File: config.mk
export PLATFORM = asap7
export DESIGN_NAME = multicycle_control_fsm
export DESIGN_NICKNAME = d
export VERILOG_FILES = /design/src/rtl/multicycle_control_fsm_pkg.sv /design/src/rtl/multicycle_control_fsm_decode.sv /design/src/rtl/multicycle_control_fsm.sv
export SDC_FILE = /design/constraint.sdc
export NUM_CORES = 1
export LEC_CHECK = 0
export BUFFER_PORTS_ARGS = -buffer_cell BUFx2_ASAP7_75t_R
export CAP_MARGIN = 25
export CORE_MARGIN = 0.75
export CORE_UTILIZATION = 42
export CORNER = BC
export CTS_CLUSTER_SIZE = 14
export DETAILED_ROUTE_END_ITERATION = 7
export PLACE_DENSITY_LB_ADDON = 0.25
export SETUP_SLACK_MARGIN = 50.0
export SLEW_MARGIN = 20
export SYNTH_ARGS = -nofsm -noshare
export SYNTH_HDL_FRONTEND = slang
export SYNTH_HIERARCHICAL = 1
export SYNTH_MINIMUM_KEEP_SIZE = 0
export SYNTH_SLANG_ARGS = --single-unit
File: constraint.sdc
# times in ps, capacitances in fF
create_clock -name clk -period 525 [get_ports clk]
set_input_delay 105 -clock clk [delete_from_list [all_inputs] [get_ports clk]]
set_output_delay 105 -clock clk [all_outputs]
set_load 1 [all_outputs]
File: src/rtl/multicycle_control_fsm_pkg.sv
// Shared definitions for the multi-cycle MIPS control sequencer:
// opcodes, state encodings, datapath select codes and the control vector.
package multicycle_control_fsm_pkg;

  // IR[31:26] opcodes
  localparam logic [5:0] OP_RTYPE = 6'b000000;
  localparam logic [5:0] OP_LW    = 6'b100011;
  localparam logic [5:0] OP_SW    = 6'b101011;
  localparam logic [5:0] OP_BEQ   = 6'b000100;
  localparam logic [5:0] OP_J     = 6'b000010;
  localparam logic [5:0] OP_ADDI  = 6'b001000;
  localparam logic [5:0] OP_ANDI  = 6'b001100;

  // Sequencer states; encodings are visible on the debug state port
  typedef enum logic [3:0] {
    S_FETCH     = 4'd0,
    S_DECODE    = 4'd1,
    S_MEM_ADDR  = 4'd2,
    S_MEM_READ  = 4'd3,
    S_MEM_WB    = 4'd4,
    S_MEM_WRITE = 4'd5,
    S_R_EXEC    = 4'd6,
    S_R_WB      = 4'd7,
    S_BRANCH    = 4'd8,
    S_JUMP      = 4'd9,
    S_I_EXEC    = 4'd10,
    S_I_WB      = 4'd11,
    S_TRAP      = 4'd12
  } state_t;

  // ALUOp codes consumed by ALU_Control
  localparam logic [1:0] ALUOP_ADD   = 2'b00;
  localparam logic [1:0] ALUOP_SUB   = 2'b01;
  localparam logic [1:0] ALUOP_FUNCT = 2'b10;
  localparam logic [1:0] ALUOP_AND   = 2'b11;

  // ALU operand B select
  localparam logic [1:0] SRCB_REG     = 2'b00;
  localparam logic [1:0] SRCB_FOUR    = 2'b01;
  localparam logic [1:0] SRCB_IMM     = 2'b10;
  localparam logic [1:0] SRCB_IMM_SH2 = 2'b11;

  // PC source select
  localparam logic [1:0] PCSRC_ALU    = 2'b00;
  localparam logic [1:0] PCSRC_ALUOUT = 2'b01;
  localparam logic [1:0] PCSRC_JUMP   = 2'b10;

  // Per-cycle datapath control vector
  typedef struct packed {
    logic       pc_en;
    logic       ir_write;
    logic       i_or_d;
    logic       mem_read;
    logic       mem_write;
    logic       mem_to_reg;
    logic       reg_dst;
    logic       reg_write;
    logic       alu_src_a;
    logic [1:0] alu_src_b;
    logic [1:0] alu_op;
    logic [1:0] pc_source;
    logic       illegal_op;
  } ctrl_t;

  // First execute-phase state for an opcode leaving DECODE
  function automatic state_t dispatch(input logic [5:0] op);
    state_t s;
    case (op)
      OP_LW, OP_SW:     s = S_MEM_ADDR;
      OP_RTYPE:         s = S_R_EXEC;
      OP_BEQ:           s = S_BRANCH;
      OP_J:             s = S_JUMP;
      OP_ADDI, OP_ANDI: s = S_I_EXEC;
      default:          s = S_TRAP;
    endcase
    return s;
  endfunction

endpackage

File: src/rtl/multicycle_control_fsm_decode.sv
// Moore output decode for the control sequencer: maps the current state
// (qualified by opcode, zero and mem_ready) to the datapath control vector.
module mips_ctrl_decode
  import multicycle_control_fsm_pkg::*;
(
  input  state_t     state,
  input  logic [5:0] opcode,
  input  logic       zero,
  input  logic       mem_ready,
  output ctrl_t      ctrl
);

  logic [1:0] imm_alu_op;

  // Immediate ops share one datapath path; only the ALU function differs
  always_comb begin
    imm_alu_op = (opcode == OP_ANDI) ? ALUOP_AND : ALUOP_ADD;
  end

  // Per-state control outputs; anything not set for a state stays 0
  always_comb begin
    ctrl = '0;
    case (state)
      S_FETCH: begin
        ctrl.mem_read  = 1'b1;
        ctrl.alu_src_b = SRCB_FOUR;
        ctrl.alu_op    = ALUOP_ADD;
        ctrl.ir_write  = mem_ready;
        ctrl.pc_en     = mem_ready;
      end
      S_DECODE: begin
        ctrl.alu_src_b = SRCB_IMM_SH2;
        ctrl.alu_op    = ALUOP_ADD;
      end
      S_MEM_ADDR: begin
        ctrl.alu_src_a = 1'b1;
        ctrl.alu_src_b = SRCB_IMM;
        ctrl.alu_op    = ALUOP_ADD;
      end
      S_MEM_READ: begin
        ctrl.mem_read = 1'b1;
        ctrl.i_or_d   = 1'b1;
      end
      S_MEM_WB: begin
        ctrl.mem_to_reg = 1'b1;
        ctrl.reg_write  = 1'b1;
      end
      S_MEM_WRITE: begin
        ctrl.mem_write = 1'b1;
        ctrl.i_or_d    = 1'b1;
      end
      S_R_EXEC: begin
        ctrl.alu_src_a = 1'b1;
        ctrl.alu_src_b = SRCB_REG;
        ctrl.alu_op    = ALUOP_FUNCT;
      end
      S_R_WB: begin
        ctrl.reg_dst   = 1'b1;
        ctrl.reg_write = 1'b1;
      end
      S_BRANCH: begin
        ctrl.alu_src_a = 1'b1;
        ctrl.alu_src_b = SRCB_REG;
        ctrl.alu_op    = ALUOP_SUB;
        ctrl.pc_source = PCSRC_ALUOUT;
        ctrl.pc_en     = zero;
      end
      S_JUMP: begin
        ctrl.pc_source = PCSRC_JUMP;
        ctrl.pc_en     = 1'b1;
      end
      S_I_EXEC: begin
        ctrl.alu_src_a = 1'b1;
        ctrl.alu_src_b = SRCB_IMM;
        ctrl.alu_op    = imm_alu_op;
      end
      S_I_WB: begin
        ctrl.alu_src_a = 1'b1;
        ctrl.alu_src_b = SRCB_IMM;
        ctrl.alu_op    = imm_alu_op;
        ctrl.reg_write = 1'b1;
      end
      S_TRAP: begin
        ctrl.illegal_op = 1'b1;
      end
      default: ctrl = '0;
    endcase
  end

endmodule

File: src/rtl/multicycle_control_fsm.sv
// Main control sequencer for the multi-cycle MIPS datapath. Holds the state
// register, next-state logic and retired-instruction counter, and gates the
// side-effecting enables with reset.
module multicycle_control_fsm
  import multicycle_control_fsm_pkg::*;
#(
  parameter int unsigned CNT_W = 16
) (
  input  logic             clk,
  input  logic             reset,
  input  logic [5:0]       opcode,
  input  logic             zero,
  input  logic             mem_ready,
  output logic             pc_en,
  output logic             ir_write,
  output logic             i_or_d,
  output logic             mem_read,
  output logic             mem_write,
  output logic             mem_to_reg,
  output logic             reg_dst,
  output logic             reg_write,
  output logic             alu_src_a,
  output logic [1:0]       alu_src_b,
  output logic [1:0]       alu_op,
  output logic [1:0]       pc_source,
  output logic             illegal_op,
  output logic [3:0]       state,
  output logic [CNT_W-1:0] retired
);

  state_t     cur;
  state_t     nxt;
  ctrl_t      ctrl;
  logic       retire;

  mips_ctrl_decode u_decode (
    .state     (cur),
    .opcode    (opcode),
    .zero      (zero),
    .mem_ready (mem_ready),
    .ctrl      (ctrl)
  );

  // Next-state selection; memory states hold until mem_ready
  always_comb begin
    nxt = cur;
    case (cur)
      S_FETCH:     if (mem_ready) nxt = S_DECODE;
      S_DECODE:    nxt = dispatch(opcode);
      S_MEM_ADDR:  nxt = (opcode == OP_SW) ? S_MEM_WRITE : S_MEM_READ;
      S_MEM_READ:  if (mem_ready) nxt = S_MEM_WB;
      S_MEM_WB:    nxt = S_FETCH;
      S_MEM_WRITE: if (mem_ready) nxt = S_FETCH;
      S_R_EXEC:    nxt = S_R_WB;
      S_R_WB:      nxt = S_FETCH;
      S_BRANCH:    nxt = S_FETCH;
      S_JUMP:      nxt = S_FETCH;
      S_I_EXEC:    nxt = S_I_WB;
      S_I_WB:      nxt = S_FETCH;
      S_TRAP:      nxt = S_TRAP;
      default:     nxt = S_FETCH;
    endcase
  end

  // An instruction retires on any transition back into FETCH
  always_comb begin
    retire = (nxt == S_FETCH) && (cur != S_FETCH);
  end

  // State register and wrapping retired-instruction counter
  always_ff @(posedge clk) begin
    if (reset) begin
      cur     <= S_FETCH;
      retired <= '0;
    end else begin
      cur <= nxt;
      if (retire) retired <= retired + CNT_W'(1);
    end
  end

  // Enables with side effects are suppressed while reset is held, even mid-access
  always_comb begin
    pc_en      = ctrl.pc_en     & ~reset;
    ir_write   = ctrl.ir_write  & ~reset;
    mem_read   = ctrl.mem_read  & ~reset;
    mem_write  = ctrl.mem_write & ~reset;
    reg_write  = ctrl.reg_write & ~reset;
    i_or_d     = ctrl.i_or_d;
    mem_to_reg = ctrl.mem_to_reg;
    reg_dst    = ctrl.reg_dst;
    alu_src_a  = ctrl.alu_src_a;
    alu_src_b  = ctrl.alu_src_b;
    alu_op     = ctrl.alu_op;
    pc_source  = ctrl.pc_source;
    illegal_op = ctrl.illegal_op;
    state      = cur;
  end

endmodule

==> results_dict.tcl, run 1 <==
set metrics [dict create \
    status "completed" \
    p_leak_nw 18.4 \
    synthTopCellsByCount "INVx1, AND3x1, AO21x1, DFFHQNx1, NOR2x1" \
    place.gp.congestion 0.529 \
    p_seq_share_pct 44.4 \
    die_w_um 9.09 \
    slowest_stage "DFFHQNx1" \
    portBuffers 45 \
    avgViaCountPerCell 6.28 \
    htreeDepth 1 \
    m2_usage_pct 15.7 \
    dp_cells 301 \
    clockBufferDepth 2 \
    area_growth_pct 14.6 \
    slew-limit-headroom_pct 50.7 \
    cts_tree "done" \
    yosys-top-cells-area "DFFHQNx1, AND3x1, AO21x1" \
    diodes 0 \
    slew_violations 0 \
    grt_max_degree 27 \
    required_ps 420 \
    start_util_pct 43.9 \
    fp.coreArea_sq_um 55.1 \
    ir_worst_vdd_mv 1.04 \
    finalSetupViolCount 0 \
    yosys_warnings 33 \
    cts_sinks 20 \
    cap_viol_max_count 0 \
    yosys.area.top_type_share_pct 24.1 \
    place_hpwl_um 339 \
    grt_usage_pct 7.05 \
    clkTransAtPathRegs_ps 24 \
    dieArea_sq_um 82.6 \
    synth_seq_cells 20 \
    worst_slew_pin_slew_ps 158 \
    crit_chain "INVx2 > INVx5 > AND2x4 > OA21x2 > OR2x2 > AND2x2 > BUFx2" \
    fin_crit_sh_pct 65.7 \
    hp-class "reg -> reg" \
    ios 46 \
    finClkSkew_ps 2.17 \
    p_comb_share_pct 39.0 \
    synth.distinct_cells 41 \
    crit_path_start_kind "register" \
    max_freq_ghz 2.90 \
    drc 0 \
    cp_top_family "flip-flops" \
    final_cells 304 \
    top_usage_layer "M2" \
    fin_crit_ps 345 \
    clkPwrFrac_pct 16.6 \
    critPathKind "reg -> out" \
    use_m4_pct 1.81 \
    switchingPower_mw 0.0524 \
    dieHeight_um 9.09 \
    nNetsFinal 262 \
    hold_viol_final 0 \
    cp_max_fo 14 \
    ys_seq_area_share_pct 24.1 \
    syn_nets 225 \
    rows 27 \
    cts_resized 0 \
    grt.overflow.total 0 \
    wl_per_cell_um 1.48 \
    cts_buffers 3 \
    rsz0062_at_grt "false" \
    p_sw_share_pct 35.1 \
    first_global_vias 1823 \
    cpPeakStageDelay_ps 71 \
    setup_tns_ps 0 \
    crit_path_end_kind "output port" \
    synth_ff_type "DFFHQNx1" \
    cts-hold-fix-buffers 0 \
    synth.most_common_cell "INVx1" \
    drt_iter0_markers 36 \
    grtUsagem3_pct 13.9 \
    drive_gt1_share_pct 36.8 \
    crit_buf_inv 3 \
    worstPathArrival_ps 240 \
    worstSkewPairLatency_ps 33 \
    synth_area_per_cell_sq_um 0.113 \
    synth_area_leader_cell "DFFHQNx1" \
    power.internal_mw 0.0967 \
    rrSetupSlack_ps 188 \
    ant_nets 0 \
    grt_pass1_wl_um 755 \
    netlist_instances 215 \
    synth_area_sq_um 24.2 \
    postCtsSetupBuffers 0 \
    routed_wl_um 451 \
    synth_async_sr_flop_share_pct 0 \
    pwr_density_cell_nw_per_um2 5380 \
    root_buffer "BUFx2" \
    num_vias 1908 \
    firstDrtPassIters 4 \
]
==> logic make-up (layout without fill, tap and decap cells) <==
kind of cell | Yosys count | in the layout | share of synthesized area, %
AO/OA/AOI/OAI | 45 | 45 | 19.4
AND/OR/NAND/NOR | 96 | 96 | 39.2
XOR/XNOR | 5 | 5 | 3.44
flip-flops | 20 | 20 | 24.1
buffers and inverters | 49 | 84 | 13.9
==> layer usage <==
layer / routed length (um) / vias up
M4: 36 / 26
M5: 19 / 0
M6: 0 / 0
M3: 217 / 106
M7: 0 / -
M1: - / 800
M2: 178 / 976
==> path summary, 6_finish.rpt <==
check,from,to,cells after the start
setup / recovery,state[2],reg_write,7
hold / removal,retired[12],retired[12],1
setup reg to reg,state[2],retired[9],7
hold reg to reg,retired[12],retired[12],1
==> metrics by stage <==
step | power [mW] | setup WS (ps) | hold slack, ps | utilization (%) | instance area (sq um)
after floorplan | 0.123 | 225 | 35.1 | - | 24.2
after global placement | 0.127 | 165 | 36.2 | 49.9 | 27.5
after detailed placement | 0.127 | 164 | 36.8 | 49.9 | 27.5
after CTS | 0.150 | 183 | 37.4 | 50.3 | 27.7
after global routing | 0.154 | 173 | 39.2 | 50.3 | 27.7
final | 0.149 | 180 | 37.2 | 50.3 | 27.7
==> worst reg2reg max path: cells and delay by family, from the launching register on <==
| kind | cells | stage delay, ps |
|---|---|---|
| compound gates | 2 | 54 |
| buf+inv | 1 | 43 |
| flops | 1 | 74 |
| simple gates | 4 | 159 |
==> cell usage in the layout (no fill, tap or decap), types with 2 or more instances in the layout <==
cell type / Yosys / final
BUFx2: 2 / 48
INVx1: 29 / 29
AND3x1: 25 / 25
AO21x1: 22 / 22
DFFHQNx1: 20 / 20
NOR2x1: 13 / 13
NAND2x1: 10 / 10
OR3x1: 10 / 10
AND2x2: 9 / 9
OA21x2: 8 / 8
AND4x1: 6 / 6
OR2x2: 5 / 5
OR5x1: 4 / 4
OA211x2: 4 / 4
AOI21x1: 4 / 4
INVx2: 3 / 3
AND5x1: 3 / 3
NAND3x1: 3 / 3
XOR2x2: 2 / 2
OR4x1: 2 / 2
INVx5: 2 / 2
AND2x4: 2 / 2
==> area by class of cell <==
class / count / area [sq um]
inverter: 36 / 1.81
tap: 54 / 1.57
timing repair buffer: 45 / 3.28
fill: 347 / 27.4
sequential: 20 / 5.83
multi-input combinational: 146 / 15.0
clock buffer: 3 / 0.219
==> power by group through the flow <==
stage               registers [mW]  clock network [mW]  logic (mW)
CTS                         0.0662              0.0253      0.0583
detailed placement          0.0686                   0      0.0582
finish                      0.0662              0.0248      0.0581
global placement            0.0687                   0      0.0582
global route                0.0666              0.0267      0.0611
floorplan                   0.0653                   0      0.0579
==> state kept, by name, indices dropped and copies added (netlist names) <==
name	cells
retired	16
state	4
Note: power is estimated with default switching activity, not from simulation.
==> run 2, diff against run 1 <==
- clock period: 525 -> 340 ps (I/O delays scaled with it)
==> run 2 against run 1 <==
First-iteration DRC count shrank 5.6%. Count of clock-buffer cells in the layout increased by 1. Sequential cell count did not move. Cell area is 2.1% higher. Critical path type unchanged. Critical endpoint unchanged. Largest power group unchanged. Highest routed layer unchanged.
==> results_dict.tcl, run 2 (synthesis gave the netlist of run 1 again) <==
set metrics [dict create \
    max_freq_ghz 3.55 \
    wl_m3_um 214 \
    fin_crit_ps 281 \
    htreeDepth 1 \
    worstSkewPairLatency_ps 34 \
    clkTransAtPathRegs_ps 26 \
    cp_max_fo 13 \
    slew-limit-headroom_pct 70.9 \
    place_hpwl_um 334 \
    place.gp.congestion 0.524 \
    ant_nets 0 \
    fin_crit_sh_pct 82.8 \
    final_cell_mix "BUFx2, INVx1, AND3x1" \
    grt_pass1_wl_um 728 \
    grt_max_degree 27 \
    wl_per_cell_um 1.44 \
    start_util_pct 43.9 \
    pwr_density_cell_nw_per_um2 8600 \
    firstDrtPassIters 3 \
    avgViaCountPerCell 6.32 \
    ir_worst_vdd_mv 1.97 \
    hp-class "reg -> reg" \
    drive_gt1_share_pct 39.1 \
    num_vias 1959 \
    regMostFlops "retired" \
    finClkSkew_ps 2.75 \
    required_ps 272 \
    grt_usage_pct 6.80 \
    setup_tns_ps 0 \
    hold_viol_final 0 \
    root_buffer "BUFx2" \
    wl_m2_um 175 \
    cts_tree "done" \
    routed-wl-m4_um 41 \
    grt.overflow.total 0 \
    ios 46 \
    routed_wl_um 447 \
    portBuffers 45 \
    finalSetupViolCount 0 \
    worst_slew_pin_slew_ps 93.1 \
    die_w_um 9.09 \
    area_growth_pct 17.0 \
    drc 0 \
    dieHeight_um 9.09 \
    layout_commonest_cell "BUFx2" \
    cap_viol_max_count 0 \
    critPathKind "reg -> out" \
    first_global_vias 1803 \
    fp.coreArea_sq_um 55.1 \
    rows 27 \
    rsz0062_at_grt "false" \
    placed_cell_area_sq_um 27.8 \
    crit_path_end_kind "output port" \
    largest_reg_flops 16 \
    dieArea_sq_um 82.6 \
    clockBufferDepth 2 \
    cts_buffers 3 \
    p_leak_nw 19.2 \
    slew_violations 0 \
    dp_cells 305 \
    post-route-cell-area_sq_um 28.3 \
    worstPathArrival_ps 213 \
    status "completed" \
    diodes 0 \
    final_cells 310 \
    cts_sinks 20 \
    crit_path_start_kind "register" \
    drt_iter0_markers 34 \
    nNetsFinal 267 \
    rrSetupSlack_ps 73 \
]
## run 2: cell count changes in the layout (fill, tap and decap cells not counted), sizes merged
cell / change
BUF: +6
## run 2: layout make-up
type	instances	area, sq um
clock buffers	4	0.335
fillers	332	26.8
flip-flops and latches	20	5.86
inverters	36	1.81
multi-input cells	146	15.0
repair buffers	50	3.72
well taps	54	1.57
## run 2: critical path, stage by stage (launching register included)
cell and delay [ps]:
DFFHQNx1 60, INVx3 29, INVx5 11, AND2x4 17, OA21x2 16, OR2x2 15, AND2x2 13, BUFx2 14
## run 2: repair_timing
| item | 4_1_cts | 5_1_grt |
|---|---|---|
| setup buffers | 1 | 0 |
| setup endpoints to repair | 5 | 1 |
| hold endpoints to repair | 0 | 0 |
| hold buffers | 0 | 0 |
| resized for setup | 1 | 1 |
## run 2: worst paths after layout
kind	end	start	depth (start not counted)
worst max-delay path	reg_write	state[3]	7
worst min-delay path	retired[12]	retired[12]	1
worst max register to register	retired[9]	state[3]	8
worst min register to register	retired[12]	retired[12]	1
## run 2: where the power goes
group,switching [mW],internal [mW]
registers,0.00618,0.0942
clock network,0.0286,0.0191
logic,0.0492,0.0459
total,0.0840,0.159
## run 2: layer usage
layer / GRT usage [%] / up-vias / share of wire [%]
M7: 0 / - / 0
M6: 0 / 0 / 0
M5: 2.39 / 0 / 3.8
M4: 1.92 / 22 / 9.2
M3: 13.8 / 117 / 48
M2: 14.8 / 1009 / 39
M1: - / 811 / -
## run 2: per-stage QoR
step / util, % / setup slack [ps] / power [mW] / hold slack, ps
after floorplan: - / 95.4 / 0.190 / 35.1
after CTS: 51.3 / 58.7 / 0.244 / 36.8
after global routing: 51.3 / 51.4 / 0.251 / 38.5
after global placement: 50.5 / 57.5 / 0.199 / 35.9
after detailed placement: 50.5 / 56.0 / 0.199 / 36.5
final: 51.3 / 58.6 / 0.243 / 36.6
==> run 3, diff against run 2 <==
- ABC_AREA: unset -> 1
- clock period: 340 -> 250 ps (I/O delays scaled with it)
==> run 3 against run 2 <==
Clock skew is 0.19 ps higher. Critical path depth decreased by 1. Register-to-register slack got worse by 42 ps. Via count up 18%. Global-route usage hardly changed. Highest routed layer unchanged. Cell count is 32% higher.
==> results_dict.tcl, run 3 <==
set metrics [dict create \
    status "completed" \
    clkTransAtPathRegs_ps 29 \
    place.gp.congestion 0.514 \
    cts_sinks 20 \
    slowest_stage "DFFHQNx2" \
    largest_reg_flops 16 \
    crit_buf_inv 3 \
    p_seq_share_pct 34.4 \
    power.internal_mw 0.219 \
    layout_commonest_cell "BUFx2" \
    clkPwrFrac_pct 16.1 \
    wl_m3_um 283 \
    yosys-top-cells-area "DFFHQNx1, NAND3x1, OAI21x1" \
    worstPathArrival_ps 178 \
    hp-class "in -> reg" \
    first_global_vias 2252 \
    routed_wl_um 567 \
    min_path_cells 3 \
    finalSetupViolCount 0 \
    fillers 453 \
    ios 46 \
    fin_util_pct 54.5 \
    routed-wl-m4_um 31 \
    slew-limit-headroom_pct 80.7 \
    pre_cts_slack_ps 10.2 \
    grt.overflow.total 0 \
    drc 0 \
    final_cells 409 \
    p_comb_share_pct 49.5 \
    ff2ff_path_depth 12 \
    use_m4_pct 2.08 \
    fp.coreArea_sq_um 76.5 \
    synth_ff_type "DFFHQNx1" \
    worstReg2RegStart "state[1]" \
    rrSetupSlack_ps 30 \
    cts_buffers 3 \
    critPathKind "reg -> out" \
    grt_max_degree 20 \
    synthTopCellsByCount "INVx1, NOR2x1, NAND2x1, NAND3x1, OAI21x1" \
    final_cell_mix "BUFx2, INVx1, NOR2x1" \
    fin_crit_sh_pct 91.2 \
    cap_viol_max_count 0 \
    r2r-end "retired[2]" \
    crit_chain "INVx4 > BUFx6f > AND3x4 > OA21x2 > AND2x2 > BUFx3" \
    drive_gt1_share_pct 47.0 \
    synth.most_common_cell "INVx1" \
    slew_violations 0 \
    die_w_um 10.4 \
    syn_nets 288 \
    dieHeight_um 10.4 \
    p_leak_nw 29.7 \
    cp_top_family "flip-flops" \
    htreeDepth 1 \
    crit_path_start_kind "register" \
    cts_tree "done" \
    dieArea_sq_um 108 \
    worstSkewPairLatency_ps 35 \
    synth_seq_cells 20 \
    finClkSkew_ps 2.95 \
    avgViaCountPerCell 5.65 \
    pwr_density_cell_nw_per_um2 8980 \
    switchingPower_mw 0.156 \
    max_freq_ghz 4.39 \
    ir_worst_vdd_mv 2.62 \
    ant_nets 0 \
    num_vias 2311 \
    crit_path_end_kind "output port" \
    start_util_pct 43.4 \
    netlist_instances 278 \
    area_growth_pct 25.6 \
    whs_endpoint "state[3]" \
    synth_area_per_cell_sq_um 0.119 \
    nNetsFinal 356 \
    wl_m2_um 236 \
    place_hpwl_um 429 \
    rsz0062_at_grt "true" \
    root_buffer "BUFx2" \
    hold_path_startpoint "reset" \
    firstDrtPassIters 2 \
    dp_cells 381 \
    worst_slack_ps 22.1 \
    synth_async_sr_flop_share_pct 0 \
    required_ps 200 \
    m2_usage_pct 14.6 \
    wl_per_cell_um 1.39 \
    fin_crit_ps 228 \
    synth_area_leader_cell "DFFHQNx1" \
    rows 32 \
    synth_area_sq_um 33.2 \
    ys_seq_area_share_pct 17.6 \
    cp_max_fo 5 \
    clockBufferDepth 2 \
    diodes 0 \
    p_sw_share_pct 41.6 \
    grtUsagem3_pct 14.2 \
    portBuffers 45 \
    grt_usage_pct 6.77 \
    synth.distinct_cells 28 \
    yosys_warnings 33 \
    top_usage_layer "M2" \
    worst_slew_pin_slew_ps 61.9 \
    setup_tns_ps 0 \
    regMostFlops "retired" \
    drt_iter0_markers 17 \
    cpPeakStageDelay_ps 51 \
    yosys.area.top_type_share_pct 17.6 \
    grt_pass1_wl_um 978 \
    hold_viol_final 0 \
]
[run 3: cell count changes after synthesis, sizes merged, moves of 17 or more]
cell / delta
NOR2: +29
NAND2: +26
NAND3: +26
OAI21: +24
AO21: -21
AND3: -20
INV: +17
[run 3: final cells by class]
class	instances	area (sq um)	share of cell area (%)
Multi-Input combinational cell	197	24.3	58.3
Timing Repair Buffer	71	6.55	15.7
Sequential cell	20	5.89	14.1
Inverter	53	2.81	6.75
Tap cell	64	1.87	4.47
Clock buffer	3	0.219	0.524
Clock inverter	1	0.0729	0.175
[run 3: metal layers]
layer	share of wire, %	vias to the layer above
M1	-	993
M2	42	1213
M3	50	79
M4	5.5	26
M5	2.5	0
M6	0	0
M7	0	-
[run 3: worst max-delay path by stage]
stage | startpoint | to | slack [ps] | cells after the start
floorplan | state[0] | retired[11] | 40 | 11
global placement | opcode[5] | retired[15] | 11 | 11
detailed placement | opcode[5] | retired[13] | 10 | 11
CTS | state[1] | mem_read | 22 | 7
global route | state[1] | mem_read | 14 | 7
finish | state[3] | reg_write | 22 | 6
[run 3: per-stage QoR]
step	power, mW	hold WS (ps)	area [sq um]
6_report	0.374	40.6	41.7
5_1_grt	0.387	39.8	41.7
4_1_cts	0.374	40.3	41.4
3_5_place_dp	0.277	48.8	37.6
3_3_place_gp	0.276	49.0	37.6
2_1_floorplan	0.265	48.1	33.3
[run 3: power groups by stage]
stage,clock [mW],combinational [mW],sequential (mW)
2_1_floorplan,0,0.130,0.135
3_3_place_gp,0,0.141,0.136
3_5_place_dp,0,0.141,0.136
4_1_cts,0.0618,0.184,0.129
5_1_grt,0.0655,0.193,0.129
6_report,0.0604,0.185,0.129
[run 3: tightest hold or removal path: stages]
cell and delay (ps):
BUFx2 11, INVx1 11, AND2x2 17
[run 3: cell families (layout without fill, tap and decap cells)]
family                    count (synthesis)  in the layout  synth area share, %
xor gates and xnor gates                 13             13                 6.28
buffers and inverters                    61            128                 11.4
DFF                                      20             20                 17.6
and+or+nand+nor                         135            135                 47.7
AOI/OAI and AO/OA                        49             49                 17.1
[run 3: what timing repair did]
action	in CTS	in global routing
hold buffers	0	0
pin swaps	13	3
resized for setup	35	4
setup endpoints to repair	33	32
setup buffers	22	2
